--- config.mk ---
export PLATFORM = ihp-sg13g2
export DESIGN_NAME = fetch_ctrl
export DESIGN_NICKNAME = d
export VERILOG_FILES = /design/src/rtl/fetch_pkg.sv /design/src/rtl/fetch_ctrl.sv
export SDC_FILE = /design/constraint.sdc
export NUM_CORES = 1
export LEC_CHECK = 0
export BUFFER_PORTS_ARGS = -buffer_cell sg13g2_buf_2
export CAP_MARGIN = 20
export CORE_ASPECT_RATIO = 0.6
export CORE_UTILIZATION = 55
export CTS_CLUSTER_DIAMETER = 50
export CTS_CLUSTER_SIZE = 5
export DETAILED_ROUTE_END_ITERATION = 10
export PLACE_DENSITY = 0.84
export SETUP_SLACK_MARGIN = 0.02
export SKIP_CTS_REPAIR_TIMING = 1
export SYNTH_ARGS = -nofsm -noshare
export SYNTH_HDL_FRONTEND = slang
export SYNTH_SLANG_ARGS = --single-unit
--- constraint.sdc ---
create_clock -name clk -period 3.5 [get_ports clk]
set_input_delay 0.175 -clock clk [delete_from_list [all_inputs] [get_ports clk]]
set_output_delay 0.175 -clock clk [all_outputs]
set_load 0.1 [all_outputs]
--- src/rtl/fetch_pkg.sv ---
// Shared constants and types for the IF-stage fetch controller and the PC register.
package fetch_pkg;

  localparam int PC_W = 30;

  localparam logic [PC_W-1:0] START_ADDR = 30'h0000C00;
  localparam logic [PC_W-1:0] TRAP_ADDR  = 30'h0000C40;
  localparam logic [PC_W-1:0] PC_ONE     = 30'd1;

  typedef enum logic [1:0] {
    BOOT   = 2'd0,
    FETCH  = 2'd1,
    DRAIN  = 2'd2,
    HALTED = 2'd3
  } fetch_state_t;

endpackage

--- src/rtl/fetch_ctrl.sv ---
// IF-stage fetch controller: sequences PC updates, instruction fetch handshake,
// IF/ID valid and pipeline flush, resolving trap/redirect/stall/halt by priority.
module fetch_ctrl #(
  parameter logic [fetch_pkg::PC_W-1:0] START_ADDR = fetch_pkg::START_ADDR,
  parameter logic [fetch_pkg::PC_W-1:0] TRAP_ADDR  = fetch_pkg::TRAP_ADDR
) (
  input  logic                        clk,
  input  logic                        reset,
  input  logic [fetch_pkg::PC_W-1:0]  pc_cur,
  input  logic                        stall,
  input  logic                        halt,
  input  logic                        redirect_valid,
  input  logic [fetch_pkg::PC_W-1:0]  redirect_target,
  input  logic                        trap_valid,
  input  logic                        imem_ready,
  output logic                        imem_req,
  output logic [fetch_pkg::PC_W-1:0]  imem_addr,
  output logic [fetch_pkg::PC_W-1:0]  npc,
  output logic                        pc_write,
  output logic                        if_valid,
  output logic                        flush,
  output logic                        halted
);
  import fetch_pkg::*;

  fetch_state_t    state_q, state_d;
  logic            pend_valid_q, pend_valid_d;
  logic            pend_trap_q, pend_trap_d;
  logic [PC_W-1:0] pend_target_q, pend_target_d;

  logic            event_any;
  logic [PC_W-1:0] event_target;
  logic            merged_trap;
  logic [PC_W-1:0] merged_target;

  always_ff @(posedge clk) begin
    if (reset) begin
      state_q       <= BOOT;
      pend_valid_q  <= 1'b0;
      pend_trap_q   <= 1'b0;
      pend_target_q <= START_ADDR;
    end else begin
      state_q       <= state_d;
      pend_valid_q  <= pend_valid_d;
      pend_trap_q   <= pend_trap_d;
      pend_target_q <= pend_target_d;
    end
  end

  // Trap outranks redirect whenever both arrive together.
  always_comb begin
    event_any    = trap_valid | redirect_valid;
    event_target = trap_valid ? TRAP_ADDR : redirect_target;
  end

  // While draining, a newer trap always wins; a newer redirect only replaces a redirect.
  always_comb begin
    merged_trap   = pend_trap_q;
    merged_target = pend_target_q;
    if (trap_valid) begin
      merged_trap   = 1'b1;
      merged_target = TRAP_ADDR;
    end else if (redirect_valid && !pend_trap_q) begin
      merged_target = redirect_target;
    end
  end

  always_comb begin
    imem_req  = ((state_q == FETCH) || (state_q == DRAIN)) && !reset;
    imem_addr = reset ? START_ADDR : pc_cur;
    halted    = (state_q == HALTED) && !reset;
  end

  always_comb begin
    state_d       = state_q;
    pend_valid_d  = pend_valid_q;
    pend_trap_d   = pend_trap_q;
    pend_target_d = pend_target_q;
    npc           = pc_cur;
    pc_write      = 1'b0;
    if_valid      = 1'b0;
    flush         = 1'b0;

    if (reset) begin
      npc          = START_ADDR;
      state_d      = BOOT;
      pend_valid_d = 1'b0;
      pend_trap_d  = 1'b0;
    end else begin
      unique case (state_q)
        BOOT: begin
          if (event_any) begin
            pc_write = 1'b1;
            npc      = event_target;
            flush    = 1'b1;
          end
          state_d = FETCH;
        end

        FETCH: begin
          if (event_any && imem_ready) begin
            pc_write = 1'b1;
            npc      = event_target;
            flush    = 1'b1;
          end else if (event_any) begin
            // Response still outstanding: remember where to go once it lands.
            flush         = 1'b1;
            pend_valid_d  = 1'b1;
            pend_trap_d   = trap_valid;
            pend_target_d = event_target;
            state_d       = DRAIN;
          end else if (imem_ready && !stall) begin
            if_valid = 1'b1;
            pc_write = 1'b1;
            npc      = pc_cur + PC_ONE;
            if (halt) begin
              state_d = HALTED;
            end
          end
        end

        DRAIN: begin
          flush         = event_any;
          pend_trap_d   = merged_trap;
          pend_target_d = merged_target;
          if (imem_ready) begin
            pc_write     = 1'b1;
            npc          = merged_target;
            pend_valid_d = 1'b0;
            pend_trap_d  = 1'b0;
            state_d      = halt ? HALTED : FETCH;
          end
        end

        HALTED: begin
          if (event_any) begin
            pc_write = 1'b1;
            npc      = event_target;
            flush    = 1'b1;
          end
          if (!halt) begin
            state_d = FETCH;
          end
        end

        default: begin
          state_d = BOOT;
        end
      endcase
    end
  end

endmodule
Yosys cells after proc, flatten, opt, wreduce, memory -nomap -nowiden. Index checks and enable logic that the tools add are counted.

Flip-flop bits (word level): 33. Output and inout bits: 65. Word-level logic and storage cells: 70. Bits of input ports: 67.

Bitwise operators: 1. Eq/ne operators: 10. Add/subtract/negate cells: 1. Reductions and logical operators: 15. Multiplexer cells: 40.

Operator list (number): two-way mux 30 bit (12); case mux 30 bit (3 select lines) (1); case mux 30 bit (2 select lines) (1); adder 30 x 1 -> 30 bit (second input constant) (1); two-way mux 1 bit (15); two-way mux 2 bit (7); inequality test 2 bit (second input constant) (4); case mux 2 bit (4 select lines) (1); inequality test 3 bit (second input constant) (2); case mux 1 bit (3 select lines) (2); logical AND 1 bit (5); AND reduction 5 bit (1); equality test 2 bit (second input constant) (2); AND reduction 4 bit (1); zero test 1 bit (3); inequality test 3 x 2 -> 1 bit (second input constant) (1); AND reduction 3 bit (1); equality test 2 x 1 -> 1 bit (second input constant) (1); zero test 2 bit (1); case mux 1 bit (2 select lines) (1); nonzero test 2 bit (1); OR reduction 2 bit (1); logical OR 1 bit (1); OR 1 bit (1).

Logic depth before layout (Yosys ltp).
Depth in word-level cells: 7. Depth in mapped cells: 9. Gate-level depth less buffers: 5.

Worst setup path before layout. No wires, ideal clock.

Kind: input to output. Start point: in redirect_valid. End point: out npc[20] (netlist bit). Buffers on the path: 3. Cell stages on the path: 8. Data arrival time: 1.818 ns. Required time: 3.325 ns. Setup slack: 1.507 ns. Cell sequence: buf_8 -> or2_1 -> buf_4 -> buf_16 -> nor4_1 -> nand4_1 -> a21o_1 -> o21ai_1.

Word-level cells in the longest chain between the ends: 6.

RTL lines: start, declared (RTL line fetch_ctrl.sv:12) `input logic redirect_valid,`; logical AND 1 bit (RTL line fetch_ctrl.sv:63) `end else if (redirect_valid && !pend_trap_q) begin`; two-way mux 30 bit (RTL line fetch_ctrl.sv:63); two-way mux 30 bit (RTL line fetch_ctrl.sv:60) `if (trap_valid) begin`; two-way mux 30 bit (RTL line fetch_ctrl.sv:126) `if (imem_ready) begin`; case mux 30 bit (3 select lines) * (RTL line fetch_ctrl.sv:90) `unique case (state_q)`; two-way mux 30 bit * (RTL line fetch_ctrl.sv:84) `if (reset) begin`; end, declared (RTL line fetch_ctrl.sv:18) `output logic [fetch_pkg::PC_W-1:0] npc,`.

Mark *: on every way between the ends. The rest lies on a longest branch, timed or not.

Final worst setup path.
Start point: reg state_q[1]. End point: out npc[13] (netlist bit).

Word-level cells in the longest chain between the ends: 4.

RTL lines: start, declared (RTL line fetch_ctrl.sv:26) `fetch_state_t state_q, state_d;`; start signal, assigned (RTL line fetch_ctrl.sv:43) `state_q <= state_d;`; equality test 2 bit / zero test 2 bit (equally long branches) (RTL line fetch_ctrl.sv:90); OR reduction 2 bit (no source line); case mux 30 bit (3 select lines) * (RTL line fetch_ctrl.sv:90); two-way mux 30 bit * (RTL line fetch_ctrl.sv:84).

Marks and branches as above.

==> impl_metrics.py <==
metrics = {
    "sta": {
        "tightest_slew_ns": 0.597,
        "hold_ws_ns": 0.111,
        "fin_crit_sh_pct": 69.6,
        "fmax_mhz": 410,
        "rsz0062_at_grt": "no",
        "drv_fanout": 0,
        "fin_skew_ns": 0.00626,
        "slew_headroom_pct": 76.2,
        "finalHoldViolCount": 0,
        "slew_viol_final": 0,
        "fin_setup_tns_ns": 0,
        "period_minus_slack_ns": 2.44,
        "setup_viol": 0,
    },
    "routing": {
        "route.vias.total": 4421,
        "drt_first_iter_violations": 373,
        "drc": 0,
        "via_per_inst": 6.67,
        "drt_wl_total_mm": 18.3,
        "routedWlPerCell_um": 27.7,
        "ant_nets": 0,
        "wl_metal3_mm": 8.80,
        "wl_metal4_mm": 1.40,
        "metal2Wirelength_mm": 8.06,
        "firstDrtPassIters": 4,
    },
    "critical_path": {
        "worst-path-stages": 9,
        "crit_type": "reg -> out",
        "cp_data_arrival_time_ns": 2.26,
        "cp-start-kind": "flip-flop",
        "crit_chain": "buf_1, nor2b_1, a221oi_1, buf_1, buf_1, a22oi_1, a21oi_1, nand3b_1, buf_2",
        "cp_top_family": "buffers and inverters",
        "crit_fanout": 8,
        "end_kind": "primary output",
        "critPathMaxStageDelay_ns": 0.54,
        "reg2reg_depth": 9,
        "cp.required_ns": 3.32,
        "critical_path.slowest_cell": "a221oi_1",
        "crit_top_cell": "buf_1",
        "critPathBufInv": 4,
    },
    "outcome": {
        "status": "finished clean",
    },
    "logic_synthesis": {
        "synth.most_common_cell": "nor2_1",
        "synth_ff_type": "dfrbpq_1",
        "synthCells": 488,
        "synth.avg_cell_area_um2": 12.3,
        "synth_area_um2": 6020,
        "yosysWarnings": 1,
        "synthTopCellsByCount": "nor2_1, a22oi_1, a21oi_1",
        "yosys.area.top_type": "dfrbpq_1",
        "ys_ff_latch": 33,
        "synthTopCellsByArea": "dfrbpq_1, a22oi_1, nor2_1",
        "yosysTopAreaCellShare_pct": 26.8,
        "synthDistinctLibCells": 33,
        "ys_seq_area_share_pct": 26.8,
    },
    "power": {
        "peakVddDrop_mv": 3.45,
        "power-per-cell-area_nw_per_um2": 152,
        "power.leakage_nw": 234,
        "p_total_mw": 1.14,
    },
    "finish": {
        "layout-drive-gt1-share_pct": 22.3,
        "antenna_cells": 0,
        "final_nets": 725,
        "final_util_pct": 70.2,
        "area_growth_pct": 24.3,
    },
    "floorplanning": {
        "die_area_um2": 19700,
        "coreArea_um2": 10700,
        "die_h_um": 116,
        "num_rows": 21,
        "die_w_um": 170,
        "initial_core_util_pct": 56.5,
        "num_tap_cells": 0,
        "ios": 132,
    },
    "cts": {
        "cts.sinks": 33,
        "cts_tree": "done",
        "h-tree-depth": 3,
        "cts_max_path_buffers": 2,
        "clock-root-buffer": "buf_4",
        "insertion_delay_ns": 0.23,
        "clkSlewWorstSetupHoldPaths_ns": 0.04,
        "cts_buffers": 9,
    },
    "grt": {
        "grt_max_degree": 9,
        "grt_pass1_wl_mm": 28.3,
        "grt_usage_pct": 12.4,
        "antenna_found_initial": 0,
        "overflow": 0,
        "grt_pass1_vias": 4339,
    },
    "hold_path": {
        "hold_class": "in -> reg",
        "holdPathStages": 2,
    },
    "placement": {
        "port_buffers": 131,
        "gp_congestion": 0.577,
        "post-dp-hpwl_mm": 15.1,
    },
    "flow_run": {
        "max_cap_violations": 0,
    },
}
==> sequential cells by signal (all words and copies together), names as in the netlist <==
name,cells
pend_trap_q,1
state_q,2
pend_target_q,30
==> cells in the final DEF, fill, tap and decap left out, types with 9 or more instances in the layout <==
cell and count:
a22oi_1 47, tiehi 33, nor3_1 12, buf_1 50, nor2b_1 27, buf_2 131
nor2_1 57, a21o_1 13, nand3_1 37, a21oi_1 39, dfrbpq_1 33, nand4_1 12
nand2_1 12, buf_4 9, o21ai_1 27, nor4_1 14, a221oi_1 22, inv_1 31
and2_1 13
==> where the power goes <==
| part | internal, mW | switching, mW |
|---|---|---|
| logic | 0.0996 | 0.305 |
| clock network | 0.100 | 0.109 |
| registers | 0.519 | 0.00402 |
==> cells by family after synthesis <==
logic type | Yosys count | share of synthesized area, %
mux | 3 | 0.904
xor+xnor | 1 | 0.241
buf+inv | 78 | 10.3
simple gates | 224 | 35.2
other cells | 1 | 0.121
compound gates | 148 | 26.5
flops | 33 | 26.8
==> cell type report <==
| type | instances | area [µm²] |
|---|---|---|
| clock buffers | 9 | 131 |
| repair buffers | 181 | 1550 |
| fillers | 561 | 3180 |
| flip-flops and latches | 33 | 1620 |
| multi-input cells | 376 | 3780 |
| tie cells | 33 | 240 |
| inverters | 24 | 131 |
| clock inverters | 7 | 38.1 |
==> metal layers <==
layer | global-route usage [%] | vias to the layer above | share of wire (%)
Metal1 | - | 2121 | -
Metal2 | 27.6 | 1988 | 44
Metal3 | 21.9 | 304 | 48
Metal4 | 0.592 | 8 | 7.6
Metal5 | 0 | - | 0.49
==> worst paths after layout <==
path / start / end / slack, ns
worst max-delay path: state_q[1] / npc[13] / 1.06
worst max register to register: state_q[1] / pend_target_q[14] / 1.63
worst min register to register: pend_target_q[6] / pend_target_q[6] / 0.31
worst min-delay path: reset / pend_target_q[15] / 0.11
==> per-stage QoR <==
step	std cells	instance area, µm²	setup WS (ns)
floorplan	520	6260	1.51
global placement	647	7320	1.45
detailed placement	647	7320	1.39
CTS	663	7490	1.11
global route	663	7490	0.887
finish	663	7490	1.06
Power figures use the tool's default switching activity.
